[src/rtl/ddma_send_scheduler.sv]
// ddma_send_scheduler
//   Buffers DMA send descriptors written by the CPU over MMIO. It issues them one at a
//   time to the DDMA send port and runs the cmd / irq_send handshake, so software does
//   not have to poll the send state. Completions are counted and raised as a sticky IRQ.
//
// Ports
//   clock, reset            rising-edge clock; asynchronous active-low reset
//   push_*_in               descriptor enqueue (valid, dest, addr, size)
//   push_ready_out          queue not full
//   flush_in                drop every queued descriptor; the in-flight one is kept
//   ddma_*_out              descriptor and cmd driven to the DDMA send port
//   ddma_irq_in             DDMA transfer-finished strobe
//   level_out               queued entries; the in-flight descriptor is not counted
//   busy_out                a descriptor is in flight or being released
//   done_count_out          completed transfers (wraps)
//   irq_done_out            sticky completion flag, cleared by irq_ack_in
//   irq_ack_in              clears irq_done_out and err_timeout_out
//   err_timeout_out         sticky flag: a transfer was aborted by timeout
module ddma_send_scheduler #(
    parameter int unsigned MEMORY_WIDTH   = 32,
    parameter int unsigned QUEUE_DEPTH    = 4,
    parameter int unsigned TIMEOUT_CYCLES = 65535
) (
    input  logic                          clock,
    input  logic                          reset,
    input  logic                          push_valid_in,
    input  logic [MEMORY_WIDTH-1:0]       push_dest_in,
    input  logic [MEMORY_WIDTH-1:0]       push_addr_in,
    input  logic [MEMORY_WIDTH-1:0]       push_size_in,
    output logic                          push_ready_out,
    input  logic                          flush_in,
    output logic [MEMORY_WIDTH-1:0]       ddma_dest_out,
    output logic [MEMORY_WIDTH-1:0]       ddma_addr_out,
    output logic [MEMORY_WIDTH-1:0]       ddma_size_out,
    output logic                          ddma_cmd_out,
    input  logic                          ddma_irq_in,
    output logic [$clog2(QUEUE_DEPTH):0]  level_out,
    output logic                          busy_out,
    output logic [MEMORY_WIDTH-1:0]       done_count_out,
    output logic                          irq_done_out,
    input  logic                          irq_ack_in,
    output logic                          err_timeout_out
);

    localparam int unsigned PtrW = $clog2(QUEUE_DEPTH);
    localparam int unsigned CntW = PtrW + 1;

    typedef enum logic [1:0] {StIdle, StIssue, StRelease} state_e;

    state_e                  state_q;
    logic [MEMORY_WIDTH-1:0] mem_dest_q [QUEUE_DEPTH];
    logic [MEMORY_WIDTH-1:0] mem_addr_q [QUEUE_DEPTH];
    logic [MEMORY_WIDTH-1:0] mem_size_q [QUEUE_DEPTH];
    logic [PtrW-1:0]         wr_ptr_q, rd_ptr_q;
    logic [CntW-1:0]         count_q, count_d;
    logic [31:0]             tmo_q;

    logic full, empty, push_acc, pop, timeout_hit, set_done, set_err;

    assign full     = (count_q == CntW'(QUEUE_DEPTH));
    assign empty    = (count_q == '0);
    // A full queue drops the push even when a pop happens on the same edge.
    assign push_acc = push_valid_in && !full && !flush_in;
    // Flush also blocks the issue of a head entry on that edge.
    assign pop      = (state_q == StIdle) && !empty && !flush_in;

    assign timeout_hit = (TIMEOUT_CYCLES != 0) && (tmo_q == TIMEOUT_CYCLES - 32'd1);
    assign set_done    = (state_q == StIssue) && ddma_irq_in;
    assign set_err     = (state_q == StIssue) && !ddma_irq_in && timeout_hit;

    assign push_ready_out = !full;
    assign level_out      = count_q;

    always_comb begin
        count_d = count_q;
        if (push_acc && !pop) begin
            count_d = count_q + 1'b1;
        end else if (!push_acc && pop) begin
            count_d = count_q - 1'b1;
        end
    end

    // Descriptor storage needs no reset; occupancy is tracked by the pointers and count.
    always_ff @(posedge clock) begin
        if (push_acc) begin
            mem_dest_q[wr_ptr_q] <= push_dest_in;
            mem_addr_q[wr_ptr_q] <= push_addr_in;
            mem_size_q[wr_ptr_q] <= push_size_in;
        end
    end

    always_ff @(posedge clock or negedge reset) begin
        if (!reset) begin
            wr_ptr_q <= '0;
            rd_ptr_q <= '0;
            count_q  <= '0;
        end else if (flush_in) begin
            wr_ptr_q <= '0;
            rd_ptr_q <= '0;
            count_q  <= '0;
        end else begin
            if (push_acc) wr_ptr_q <= wr_ptr_q + 1'b1;
            if (pop)      rd_ptr_q <= rd_ptr_q + 1'b1;
            count_q <= count_d;
        end
    end

    always_ff @(posedge clock or negedge reset) begin
        if (!reset) begin
            state_q         <= StIdle;
            ddma_dest_out   <= '0;
            ddma_addr_out   <= '0;
            ddma_size_out   <= '0;
            ddma_cmd_out    <= 1'b0;
            busy_out        <= 1'b0;
            done_count_out  <= '0;
            irq_done_out    <= 1'b0;
            err_timeout_out <= 1'b0;
            tmo_q           <= '0;
        end else begin
            unique case (state_q)
                StIdle: begin
                    if (pop) begin
                        ddma_dest_out <= mem_dest_q[rd_ptr_q];
                        ddma_addr_out <= mem_addr_q[rd_ptr_q];
                        ddma_size_out <= mem_size_q[rd_ptr_q];
                        ddma_cmd_out  <= 1'b1;
                        busy_out      <= 1'b1;
                        tmo_q         <= '0;
                        state_q       <= StIssue;
                    end
                end
                StIssue: begin
                    // A completion seen on the timeout edge still counts as a completion.
                    if (ddma_irq_in) begin
                        ddma_cmd_out   <= 1'b0;
                        done_count_out <= done_count_out + 1'b1;
                        state_q        <= StRelease;
                    end else if (timeout_hit) begin
                        ddma_cmd_out <= 1'b0;
                        state_q      <= StRelease;
                    end else begin
                        tmo_q <= tmo_q + 32'd1;
                    end
                end
                StRelease: begin
                    if (!ddma_irq_in) begin
                        busy_out <= 1'b0;
                        state_q  <= StIdle;
                    end
                end
                default: begin
                    ddma_cmd_out <= 1'b0;
                    busy_out     <= 1'b0;
                    state_q      <= StIdle;
                end
            endcase

            // Sticky flags: a set on the same edge as an ack wins.
            if (set_done) begin
                irq_done_out <= 1'b1;
            end else if (irq_ack_in) begin
                irq_done_out <= 1'b0;
            end
            if (set_err) begin
                err_timeout_out <= 1'b1;
            end else if (irq_ack_in) begin
                err_timeout_out <= 1'b0;
            end
        end
    end

endmodule
[config.mk]
export PLATFORM = asap7
export DESIGN_NAME = ddma_send_scheduler
export DESIGN_NICKNAME = d
export VERILOG_FILES = /design/src/rtl/ddma_send_scheduler.sv
export SDC_FILE = /design/constraint.sdc
export NUM_CORES = 1
export LEC_CHECK = 0
export BUFFER_PORTS_ARGS = -buffer_cell BUFx2_ASAP7_75t_R
export CORE_ASPECT_RATIO = 1.75
export CORE_MARGIN = 2.5
export CORE_UTILIZATION = 65
export CORNER = TC
export DETAILED_ROUTE_END_ITERATION = 8
export PLACE_DENSITY_LB_ADDON = 0.15
export SETUP_SLACK_MARGIN = 2.0
export SLEW_MARGIN = 30
export SYNTH_ARGS = -nofsm -noshare
export SYNTH_HDL_FRONTEND = slang
export SYNTH_SLANG_ARGS = --single-unit
[constraint.sdc]
# times in ps, capacitances in fF
create_clock -name clock -period 790 [get_ports clock]
set_input_delay 197.5 -clock clock [delete_from_list [all_inputs] [get_ports clock]]
set_output_delay 197.5 -clock clock [all_outputs]
set_load 1 [all_outputs]
# Yosys cells after proc, flatten, opt, wreduce, memory -nomap -nowiden
# Memory sizes are Yosys's and may differ from the RTL's. A register that Yosys moved wholly into a read port is not among the register bits.
# Index checks and enable logic that the tools add are counted.
[classes]
n_eq_ne = 9
add_sub_neg = 6
reduce_logical = 32
bitwise = 2
mux = 27
[op_table]
columns = ["operator", "n"]
rows = [
  ["$mux W32", 3],
  ["$add A32 B1 Y32 const B", 2],
  ["$pmux W32 S2", 1],
  ["$eq A32 B16 Y1 const B", 1],
  ["$mux W2", 8],
  ["$reduce_bool A2 Y1", 5],
  ["$logic_and A1 B1 Y1", 9],
  ["$logic_not A1 Y1", 9],
  ["$mux W1", 9],
  ["$mux W3", 3],
  ["$reduce_and A3 Y1", 3],
  ["$ne A2 B2 Y1 const B", 4],
  ["$pmux W1 S3", 2],
  ["$pmux W2 S3", 1],
  ["$add A2 B1 Y2 const B", 2],
  ["$reduce_and A2 Y1", 2],
  ["$reduce_and A4 Y1", 1],
  ["$add A3 B1 Y3 const B", 1],
  ["$eq A3 B3 Y1 const B", 1],
  ["$logic_not A3 Y1", 1],
  ["$ne A3 B3 Y1 const B", 1],
  ["$reduce_bool A3 Y1", 1],
  ["$sub A3 B1 Y3 const B", 1],
  ["$eq A2 B1 Y1 const B", 1],
  ["other kinds (3)", 4],
]
[word_totals]
out_inout_bits = 136
register_bits = 77
ramBits = 384
n_memories = 3
inputBits = 102
[memory_table]
columns = ["memory", "words", "word_bits", "rd", "rd_clocked_by_memory_dff", "write_ports", "line_no", "source"]
rows = [
  ["mem_addr_q", 4, 32, 1, 1, 1, "52", "logic [MEMORY_WIDTH-1:0] mem_addr_q [QUEUE_DEPTH];"],
  ["mem_dest_q", 4, 32, 1, 1, 1, "51", "logic [MEMORY_WIDTH-1:0] mem_dest_q [QUEUE_DEPTH];"],
  ["mem_size_q", 4, 32, 1, 1, 1, "53", "logic [MEMORY_WIDTH-1:0] mem_size_q [QUEUE_DEPTH];"],
]

# Longest topological paths before layout
# Gate-level depths: netlist of the first run.
[logic_depth]
word_depth = 9
depth_mapped = 8
mapped_depth_nobuf = 7

# Worst setup path after synthesis of the first run
# OpenSTA, ideal clock, no wires.
[synth_timing]
path_kind = "input -> register"
start = "input ddma_irq_in"
end = "register done_count_out[29]"
arrival_ps = 452.3
setup_ps = 24.9
path_slack_ps = 312.8
t_required_ps = 765.1
path_buffers = 1
stages = 7
path_cell_list = "INVx1 -> OR5x1 -> OR5x1 -> BUFx6f -> OR4x2 -> OR5x1 -> XNOR2x1"
[synth_via]
elab_chain_len = 1
[synth_rtl]
columns = ["element", "line_no", "source"]
rows = [
  ["start: declaration", "36", "input logic ddma_irq_in,"],
  ["$reduce_and A2 Y1 (no source line)", "--", ""],
  ["end signal: assignment", "137", "done_count_out <= done_count_out + 1'b1;"],
  ["end: declaration", "39", "output logic [MEMORY_WIDTH-1:0] done_count_out,"],
]
# Every way passes these cells.
# A chain may end at the register's enable or synchronous reset.

# Worst setup path after layout of the first run
[layout_timing]
start = "register tmo_q[0]"
end = "register tmo_q[29]"
[layout_via]
elab_chain_len = 4
word_cells_on_any_way = 7
cone_classes = "1 x add/sub; 2 x eq/ne; 3 x mux; 1 x reduce/logical"
[layout_rtl]
columns = ["element", "line_no", "source"]
rows = [
  ["start: declaration", "56", "logic [31:0] tmo_q;"],
  ["start signal: assignment", "143", "tmo_q <= tmo_q + 32'd1;"],
  ["$add A32 B1 Y32", "143", ""],
  ["$mux W32", "139", "end else if (timeout_hit) begin"],
  ["$mux W32", "135", "if (ddma_irq_in) begin"],
  ["$pmux W32 S2", "121", "unique case (state_q)"],
]
# Parallel ways exist; a longest one is shown, timed or not. The select of a mux whose other input is x is not followed.

==> results of run 1 <==
==> path summary, 6_finish.rpt <==
kind / to / slack, ps / depth (start not counted)
max reg2reg: tmo_q[29] / 290 / 7
min reg2reg: irq_done_out / 57 / 1
max in group asynchronous: tmo_q[2] / 542 / 2
min in group asynchronous: ddma_addr_out[9] / 104 / 1
min: irq_done_out / 57 / 1
max: tmo_q[29] / 290 / 7
==> area by class of cell <==
| type | count | area [sq um] |
|---|---|---|
| clock buffer | 42 | 10.95 |
| clock inverter | 6 | 0.4666 |
| fill | 2747 | 151.0 |
| inverter | 347 | 15.21 |
| multi-input combinational | 1584 | 152.9 |
| sequential | 557 | 177.6 |
| tap | 228 | 6.648 |
| tie | 173 | 7.567 |
| timing repair buffer | 268 | 22.89 |
==> where the power goes <==
group / internal (mW) / switching, mW
Combinational: 0.681 / 0.539
Clock: 0.293 / 0.276
Sequential: 1.35 / 0.248
Total: 2.33 / 1.06
==> cells by family after synthesis <==
logic type | after synthesis
AOI/OAI and AO/OA | 819
xor gates and xnor gates | 36
buffers and inverters | 530
DFF | 557
other | 1
and+or+nand+nor | 729
==> routing by layer <==
metal / vias to the layer above / wire length (um) / part of all wire
M3: 1241 / 3618 / 0.51
M6: 0 / 0 / 0
M7: - / 0 / 0
M4: 146 / 809 / 0.11
M1: 9092 / - / -
M2: 12723 / 2424 / 0.34
M5: 2 / 249 / 0.035
==> worst max-delay path, cell delays in order, from the launching register on <==
cell	delay (ps)
DFFASRHQNx1	81
AND4x1	41
AND5x1	48
AND5x1	48
OA21x2	79
INVx1	96
NAND3x1	40
AND3x1	30
==> stage by stage <==
step	total power, mW	area, sq um	cells	hold slack, ps
after floorplan	2.621	366.6	2844	54.92
after global placement	2.809	380.4	3151	57.10
after detailed placement	2.838	380.4	3151	57.39
after CTS	3.390	391.8	3199	56.82
after global routing	3.511	394.2	3205	58.39
final	3.391	394.2	3205	56.71
==> placed cells by master (no fill, tap or decap), types with 99 or more instances in the layout <==
cell type	count
AO21x1	490
NOR2x1	409
DFFHQNx1	384
INVx1	346
BUFx2	242
OA211x2	197
DFFASRHQNx1	173
TIEHIx1	173
NAND2x1	102
AND2x2	101
AOI21x1	99
==> sequential cells by signal (all words and copies together), names as in the netlist <==
signal,cells
busy_out,1
ddma_addr_out,32
ddma_cmd_out,1
ddma_dest_out,32
ddma_size_out,32
done_count_out,32
err_timeout_out,1
irq_done_out,1
level_out,3
mem_addr_q,128
mem_dest_q,128
mem_size_q,128
rd_ptr_q,2
state_q,2
tmo_q,32
wr_ptr_q,2
==> impl_metrics.env, run 1 <==
export IMPL_core_sq_um=545.2
export IMPL_clock_sinks=557
export IMPL_grt_pass1_wl_mm=11.18
export IMPL_start_kind="flop"
export IMPL_dr_pass1_iters=6
export IMPL_fin_ws_ps=290.0
export IMPL_worstReg2RegStart="tmo_q[0]"
export IMPL_post_place_ws_ps=246.0
export IMPL_first_iter_violations=616
export IMPL_relSlewSlack=0.2335
export IMPL_drive_gt1_frac=0.2251
export IMPL_setup_viol=0
export IMPL_rsz0062_at_grt="false"
export IMPL_synth_comb_area_leader="compound AO/OA/AOI/OAI gates"
export IMPL_min_from="irq_done_out"
export IMPL_fin_setup_tns_ps=0
export IMPL_cts_root_buf="BUFx8"
export IMPL_num_antenna_cells=0
export IMPL_async_flop_share=0.3106
export IMPL_wl_per_cell_um=2.216
export IMPL_ys_types=32
export IMPL_routed_wl_mm=7.102
export IMPL_synth_top_area_cell="DFFHQNx1"
export IMPL_period_minus_slack_ps=500.0
export IMPL_postCtsHoldBufs=0
export IMPL_required_ps=863
export IMPL_port_buffers=237
export IMPL_synth_fa_ha_area_frac=0
export IMPL_worstSetupPathType="reg -> reg"
export IMPL_cts_max_level=1
export IMPL_vias_per_cell=7.240
export IMPL_synthSimpleGateAreaFrac=0.1803
export IMPL_grt_use_m4=0.03318
export IMPL_hp_class="reg -> reg"
export IMPL_grt_max_degree=133
export IMPL_ys_ff_latch=557
export IMPL_drc_errors=0
export IMPL_synth_cell_area_sq_um=359.1
export IMPL_yosys_cell_count_top_type="AO21x1"
export IMPL_hpwl_mm=4.648
export IMPL_fin_crit_sh=0.6329
export IMPL_leakagePower_nw=294.2
export IMPL_ir_worst_vdd_mv=3.489
export IMPL_postCtsSetupRepairBufs=0
export IMPL_synth_commonest_cells="AO21x1, NOR2x1, DFFHQNx1"
export IMPL_power_density_mw_per_mm2=8602
export IMPL_clkLatencyLatePin_ps=100
export IMPL_path_max_fanout=31
export IMPL_grt_overflow_total=0
export IMPL_synth_avg_cell_area_sq_um=0.1344
export IMPL_grt_util_all_layers=0.1013
export IMPL_fmax_mhz=2000
export IMPL_timing_final_hold_violations=0
export IMPL_synth_compound_gate_area_share=0.2294
export IMPL_place_congestion=0.5806
export IMPL_ys_warn_count=1
export IMPL_top_level_ports=238
export IMPL_finalMaxSlewViolations=0
export IMPL_synthTopCellsByArea="DFFHQNx1, DFFASRHQNx1, AO21x1, NOR2x1, OA211x2"
export IMPL_synth_xor_area_share=0.01616
export IMPL_fin_util=0.7231
export IMPL_critPathArrivalTime_ps=573
export IMPL_path_clk_slew_ps=20
export IMPL_die_w_um=22.77
export IMPL_ant_nets=0
export IMPL_yosysTopAreaCellShare=0.3118
export IMPL_grt_util_m2=0.2134
export IMPL_cts_made_buffers=26
export IMPL_grtUsagem3=0.2213
export IMPL_post_cts_resized=0
export IMPL_drv_cap=0
export IMPL_vias=23204
export IMPL_synthCells=2672
export IMPL_rows=114
export IMPL_status="complete, no violations"
export IMPL_cts_tree="done"
export IMPL_dieHeight_um=36.09
export IMPL_cp_startpoint="tmo_q[0]"
export IMPL_fin_skew_ps=11.93
export IMPL_cts_path_max_buffers=3
export IMPL_grt_pass1_vias=21935
export IMPL_die_area_sq_um=821.7
export IMPL_end_kind="flop"
export IMPL_syn2layout_area_growth_pct=9.773
export IMPL_busiest_layer="M3"
export IMPL_layout_nets=3059
export IMPL_tightest_slew_ps=245.3
export IMPL_seq_area_frac_synth=0.4944
export IMPL_ys_flop_type="DFFHQNx1"
export IMPL_start_util=0.6587
Note: power is estimated with default switching activity, not from simulation.
==> run 2: changes to the inputs <==
--- a/config.mk
+++ b/config.mk
@@ -8,7 +8,7 @@
 export BUFFER_PORTS_ARGS = -buffer_cell BUFx2_ASAP7_75t_R
 export CORE_ASPECT_RATIO = 1.75
 export CORE_MARGIN = 2.5
-export CORE_UTILIZATION = 65
+export CORE_UTILIZATION = 60
 export CORNER = TC
 export DETAILED_ROUTE_END_ITERATION = 8
 export PLACE_DENSITY_LB_ADDON = 0.15
==> constraint.sdc (replaced) <==
# times in ps, capacitances in fF
create_clock -name clock -period 490 [get_ports clock]
set_input_delay 122.5 -clock clock [delete_from_list [all_inputs] [get_ports clock]]
set_output_delay 122.5 -clock clock [all_outputs]
set_load 1 [all_outputs]
==> run 2 against run 1 <==
Compared with the run above:
- combinational power grew 62%
- sequential power grew 61%
- routed wire length grew 1.4%
- register-to-register slack lost 230 ps
- via count grew 0.49%
- power grew 64%
- global-route usage shrank 0.62 points
- first-iteration DRC count shrank 13%
- count of clock-buffer cells in the layout is the same
- non-clock buffer count grew 18
- clock power grew 76%
- critical path type unchanged
- largest cell class unchanged
==> impl_metrics.env, run 2 (synthesis gave the netlist of run 1 again) <==
export IMPL_timing_final_hold_violations=0
export IMPL_path_clk_slew_ps=22
export IMPL_fin_util=0.6760
export IMPL_cts_max_level=1
export IMPL_cts_path_max_buffers=3
export IMPL_rows=119
export IMPL_leakagePower_nw=305.5
export IMPL_place_congestion=0.5643
export IMPL_layout_common_cells="AO21x1, NOR2x1, DFFHQNx1, INVx1, BUFx2"
export IMPL_ant_nets=0
export IMPL_postCtsHoldBufs=0
export IMPL_die_area_sq_um=877.8
export IMPL_hpwl_mm=4.696
export IMPL_fin_ws_ps=63.56
export IMPL_start_kind="flop"
export IMPL_clkLatencyLatePin_ps=102
export IMPL_rsz0062_at_grt="false"
export IMPL_hp_class="in -> async"
export IMPL_wl_per_cell_um=2.226
export IMPL_setup_viol=0
export IMPL_fin_crit_sh=0.8703
export IMPL_status="complete, no violations"
export IMPL_power_mw=5.563
export IMPL_end_kind="flop"
export IMPL_critPathArrivalTime_ps=516
export IMPL_largestRegisters="mem_addr_q (128), mem_dest_q (128), mem_size_q (128)"
export IMPL_drv_cap=0
export IMPL_vias_per_cell=7.208
export IMPL_path_max_fanout=85
export IMPL_grt_overflow_total=0
export IMPL_post_place_ws_ps=59.82
export IMPL_crit_slowest_cell="DFFASRHQNx1"
export IMPL_core_sq_um=591.6
export IMPL_grt_pass1_vias=21419
export IMPL_dr_pass1_iters=4
export IMPL_relSlewSlack=0.1710
export IMPL_worstSetupPathType="reg -> reg"
export IMPL_post_cts_resized=0
export IMPL_first_iter_violations=535
export IMPL_cts_tree="done"
export IMPL_top_level_ports=238
export IMPL_tightest_slew_ps=265.3
export IMPL_cts_made_buffers=27
export IMPL_final_common_cell="AO21x1"
export IMPL_port_buffers=237
export IMPL_fin_setup_tns_ps=0
export IMPL_clock_sinks=557
export IMPL_vias=23317
export IMPL_cts_root_buf="BUFx8"
export IMPL_grt_util_all_layers=0.09506
export IMPL_fmax_mhz=2345
export IMPL_num_antenna_cells=0
export IMPL_drc_errors=0
export IMPL_dieHeight_um=37.36
export IMPL_grt_pass1_wl_mm=11.21
export IMPL_die_w_um=23.49
export IMPL_power_density_mw_per_mm2=13910
export IMPL_syn2layout_area_growth_pct=11.38
export IMPL_max_stage_delay_ps=84
export IMPL_finalMaxSlewViolations=0
export IMPL_path_cells="NAND2x1 -> OAI21x1 -> NOR2x1 -> AND3x1 -> BUFx24 -> BUFx24 -> NOR2x1 -> AO21x1"
export IMPL_postCtsSetupRepairBufs=0
export IMPL_grt_max_degree=176
export IMPL_drive_gt1_frac=0.2302
export IMPL_period_minus_slack_ps=426.4
export IMPL_fin_cells=3235
export IMPL_start_util=0.6070
export IMPL_routed_wl_mm=7.202
export IMPL_ir_worst_vdd_mv=5.226
export IMPL_dpl_cell_count=3178
export IMPL_required_ps=580
export IMPL_fin_skew_ps=11.34
export IMPL_layout_nets=3078
## run 2: cell count changes in the layout (fill, tap and decap cells not counted)
cell        before  now
BUFx24           8   16
BUFx3           13   20
BUFx10           4    7
BUFx6f           9   12
BUFx2          242  240
INVx3            6    4
BUFx4            1    0
CKINVDCx14       0    1
INVx2            0    1
INVx5            1    2
INVx8            0    1
## run 2: per-layer routing
| layer | wire length (um) | GRT usage |
|---|---|---|
| M7 | 0 | 0 |
| M2 | 2599 | 0.2101 |
| M3 | 3554 | 0.1983 |
| M6 | 0 | 0 |
| M5 | 224 | 0.02011 |
| M4 | 824 | 0.03371 |
## run 2: path summary, 6_finish.rpt
| kind | startpoint | end | slack [ps] | depth (start not counted) |
|---|---|---|---|---|
| max reg2reg | level_out[0] | mem_size_q[3][30] | 64 | 8 |
| max in group asynchronous | reset | ddma_addr_out[23] | 339 | 3 |
| min in group clock | irq_ack_in | irq_done_out | 32 | 2 |
| max | level_out[0] | mem_size_q[3][30] | 64 | 8 |
| min reg2reg | irq_done_out | irq_done_out | 56 | 1 |
| min | reset | tmo_q[8] | 25 | 1 |
## run 2: report_power, final
group	internal, mW	switching (mW)	total (mW)
registers	2.18	0.398	2.58
clock network	0.538	0.466	1.00
logic	1.11	0.869	1.98
total	3.83	1.73	5.56
## run 2: area by class of cell
class | count | area, sq um
Clock inverter | 8 | 1.035
Sequential cell | 557 | 177.6
Clock buffer | 42 | 12.13
Fill cell | 3015 | 191.7
Tap cell | 238 | 6.940
Timing Repair Buffer | 286 | 26.62
Inverter | 347 | 15.21
Multi-Input combinational cell | 1584 | 152.9
Tie cell | 173 | 7.567
## run 2: critical path, delay by kind of cell, from the launching register on
family / cells / cell delay (ps)
compound gates: 2 / 53
buf+inv: 2 / 62
simple gates: 4 / 136
flops: 1 / 84
## run 2: metrics by stage
stage | area [sq um] | hold WS (ps)
2_1_floorplan | 366.6 | 54.92
6_report | 400.0 | 24.80
5_1_grt | 400.0 | 20.48
3_3_place_gp | 384.0 | 56.94
3_5_place_dp | 384.0 | 57.93
4_1_cts | 397.1 | 25.85
==> run 3: changes to the inputs <==
--- a/config.mk
+++ b/config.mk
@@ -12,8 +12,10 @@
 export CORNER = TC
 export DETAILED_ROUTE_END_ITERATION = 8
 export PLACE_DENSITY_LB_ADDON = 0.15
+export RECOVER_POWER = 100
 export SETUP_SLACK_MARGIN = 2.0
 export SLEW_MARGIN = 30
 export SYNTH_ARGS = -nofsm -noshare
 export SYNTH_HDL_FRONTEND = slang
 export SYNTH_SLANG_ARGS = --single-unit
+export TNS_END_PERCENT = 50
==> run 3 against run 2 <==
Compared with the run above:
- the flow now finishes with violations (slew limit)
- critical path depth unchanged
- clock skew about the same
- combinational power about the same
- utilization down 0.36 points
- clock power about the same
- sequential cell count unchanged
- die area unchanged
- design area down 0.53%
- worst setup slack worse by 4.9 ps
- cell count unchanged
- power down 0.16%
- critical endpoint is now mem_size_q[3][26]
- highest routed layer unchanged
==> impl_metrics.env, run 3 (synthesis gave the netlist of run 1 again) <==
export IMPL_status="complete, but fails checks"
export IMPL_violations="slew limit"
export IMPL_cts_made_buffers=27
export IMPL_swShare=0.3116
export IMPL_vias_per_cell=7.198
export IMPL_layout_nets=3078
export IMPL_postCtsSetupRepairBufs=0
export IMPL_max_stage_delay_ps=84
export IMPL_port_buffers=237
export IMPL_die_w_um=23.49
export IMPL_place_congestion=0.5643
export IMPL_tightest_slew_ps=380.5
export IMPL_path_max_fanout=32
export IMPL_finalMaxSlewViolations=81
export IMPL_grt_pass1_vias=21419
export IMPL_cts_tree="done"
export IMPL_cts_path_max_buffers=3
export IMPL_routedLengthm2_mm=2.590
export IMPL_wl_m4_um=833
export IMPL_relSlewSlack=-0.1891
export IMPL_wl_per_cell_um=2.225
export IMPL_timing_final_hold_violations=0
export IMPL_seq_area_sq_um=177.6
export IMPL_cts_root_buf="BUFx8"
export IMPL_setup_viol=0
export IMPL_post_cts_resized=0
export IMPL_end_kind="flop"
export IMPL_grt_pass1_wl_mm=11.21
export IMPL_wl_m3_mm=3.550
export IMPL_required_ps=580
export IMPL_path_clk_slew_ps=19
export IMPL_clock_power_share=0.181
export IMPL_start_kind="flop"
export IMPL_power_density_mw_per_mm2=13960
export IMPL_p_comb_frac=0.355
export IMPL_critPathArrivalTime_ps=522
export IMPL_leakagePower_nw=299.7
export IMPL_multi_input_area_sq_um=152.9
export IMPL_fin_skew_ps=11.39
export IMPL_fillers=3038
export IMPL_largestRegisters="mem_addr_q (128), mem_dest_q (128), mem_size_q (128)"
export IMPL_fin_setup_tns_ps=0
export IMPL_clock_sinks=557
export IMPL_syn2layout_area_growth_pct=10.79
export IMPL_period_minus_slack_ps=431.3
export IMPL_rows=119
export IMPL_cts_max_level=1
export IMPL_drive_gt1_frac=0.2299
export IMPL_dr_pass1_iters=4
export IMPL_drv_cap=0
export IMPL_rsz0062_at_grt="false"
export IMPL_hold_worst_slack_ps=32.44
export IMPL_fin_crit_sh=0.8802
export IMPL_p_seq_frac=0.465
export IMPL_die_area_sq_um=877.8
export IMPL_grt_overflow_total=0
export IMPL_crit_slowest_cell="DFFASRHQNx1"
export IMPL_finalInstanceArea_sq_um=397.8
export IMPL_dieHeight_um=37.36
export IMPL_worstSetupPathType="reg -> reg"
export IMPL_final_common_cell="AO21x1"
export IMPL_highest_layer="M5"
export IMPL_ir_worst_vdd_mv=5.132
export IMPL_ant_nets=0
export IMPL_fmax_mhz=2319
export IMPL_internal_power_mw=3.823
export IMPL_hp_class="in -> reg"
export IMPL_clkLatencyLatePin_ps=102
export IMPL_grt_util_all_layers=0.09506
export IMPL_place_area_sq_um=384.0
export IMPL_vias=23285
export IMPL_grt_max_degree=176
export IMPL_num_antenna_cells=0
export IMPL_postCtsHoldBufs=0
export IMPL_top_level_ports=238
export IMPL_layout_common_cells="AO21x1, NOR2x1, DFFHQNx1, INVx1, BUFx2"
export IMPL_first_iter_violations=550
export IMPL_p_switching_mw=1.731
export IMPL_hpwl_mm=4.696
export IMPL_start_util=0.6070
export IMPL_drc_errors=0
export IMPL_path_cells="NAND2x1 -> OAI21x1 -> NOR2x1 -> AND3x1 -> BUFx2 -> BUFx2 -> NOR2x1 -> AO21x1"
export IMPL_routed_wl_mm=7.197
export IMPL_core_sq_um=591.6
## run 3: changes by cell type in the layout (fill, tap and decap cells not counted), moves of 2 or more
cell     before  now
BUFx2       240  265
BUFx3        20    7
BUFx6f       12    6
BUFx10        7    5
BUFx16f      26   24
BUFx24       16   14
## run 3: through the flow
stage          utilization  worst slack [ps]  power, mW  std cells
6_report            0.6724             58.70      5.554       3235
5_1_grt             0.6724             39.54      5.747       3235
4_1_cts             0.6713             100.2      5.572       3228
3_5_place_dp        0.6490             59.82      4.592       3178
3_3_place_gp        0.6490             58.69      4.553       3178
2_1_floorplan            -             87.81      4.226       2844
## run 3: metal layers
layer  up-vias  track usage
M1        9133            -
M2       12778       0.2101
M3        1235       0.1983
M4         139      0.03371
M5           0      0.02011
M6           0            0
M7           -            0
## run 3: power by group through the flow
stage / registers [mW] / clock network (mW) / logic [mW]
5_1_grt: 2.61 / 1.05 / 2.09
2_1_floorplan: 2.58 / 0 / 1.65
4_1_cts: 2.58 / 1.01 / 1.97
3_5_place_dp: 2.63 / 0 / 1.96
3_3_place_gp: 2.61 / 0 / 1.94
6_report: 2.58 / 1.00 / 1.97
## run 3: final cells by class
cell class	count	share of cell area
multi-input combinational	1584	0.3843
clock inverter	8	0.002602
tap	238	0.01744
tie	173	0.01902
timing repair buffer	286	0.06160
sequential	557	0.4463
clock buffer	42	0.03049
inverter	347	0.03822
## run 3: final timing paths
kind                       slack (ps)    startpoint  depth (start not counted)                end
max in group asynchronous         203         reset                          3  ddma_addr_out[23]
setup / recovery                   59  level_out[0]                          8  mem_size_q[3][26]
hold reg to reg                    57  irq_done_out                          1       irq_done_out
hold / removal                     32    irq_ack_in                          2       irq_done_out
min in group asynchronous          40         reset                          1    err_timeout_out
setup reg to reg                   59  level_out[0]                          8  mem_size_q[3][26]
## run 3: worst max-delay path, delay by kind of cell, from the launching register on
| family | cells | cell delay (ps) |
|---|---|---|
| buf+inv | 2 | 128 |
| simple gates | 4 | 125 |
| flops | 1 | 84 |
| compound gates | 2 | 51 |
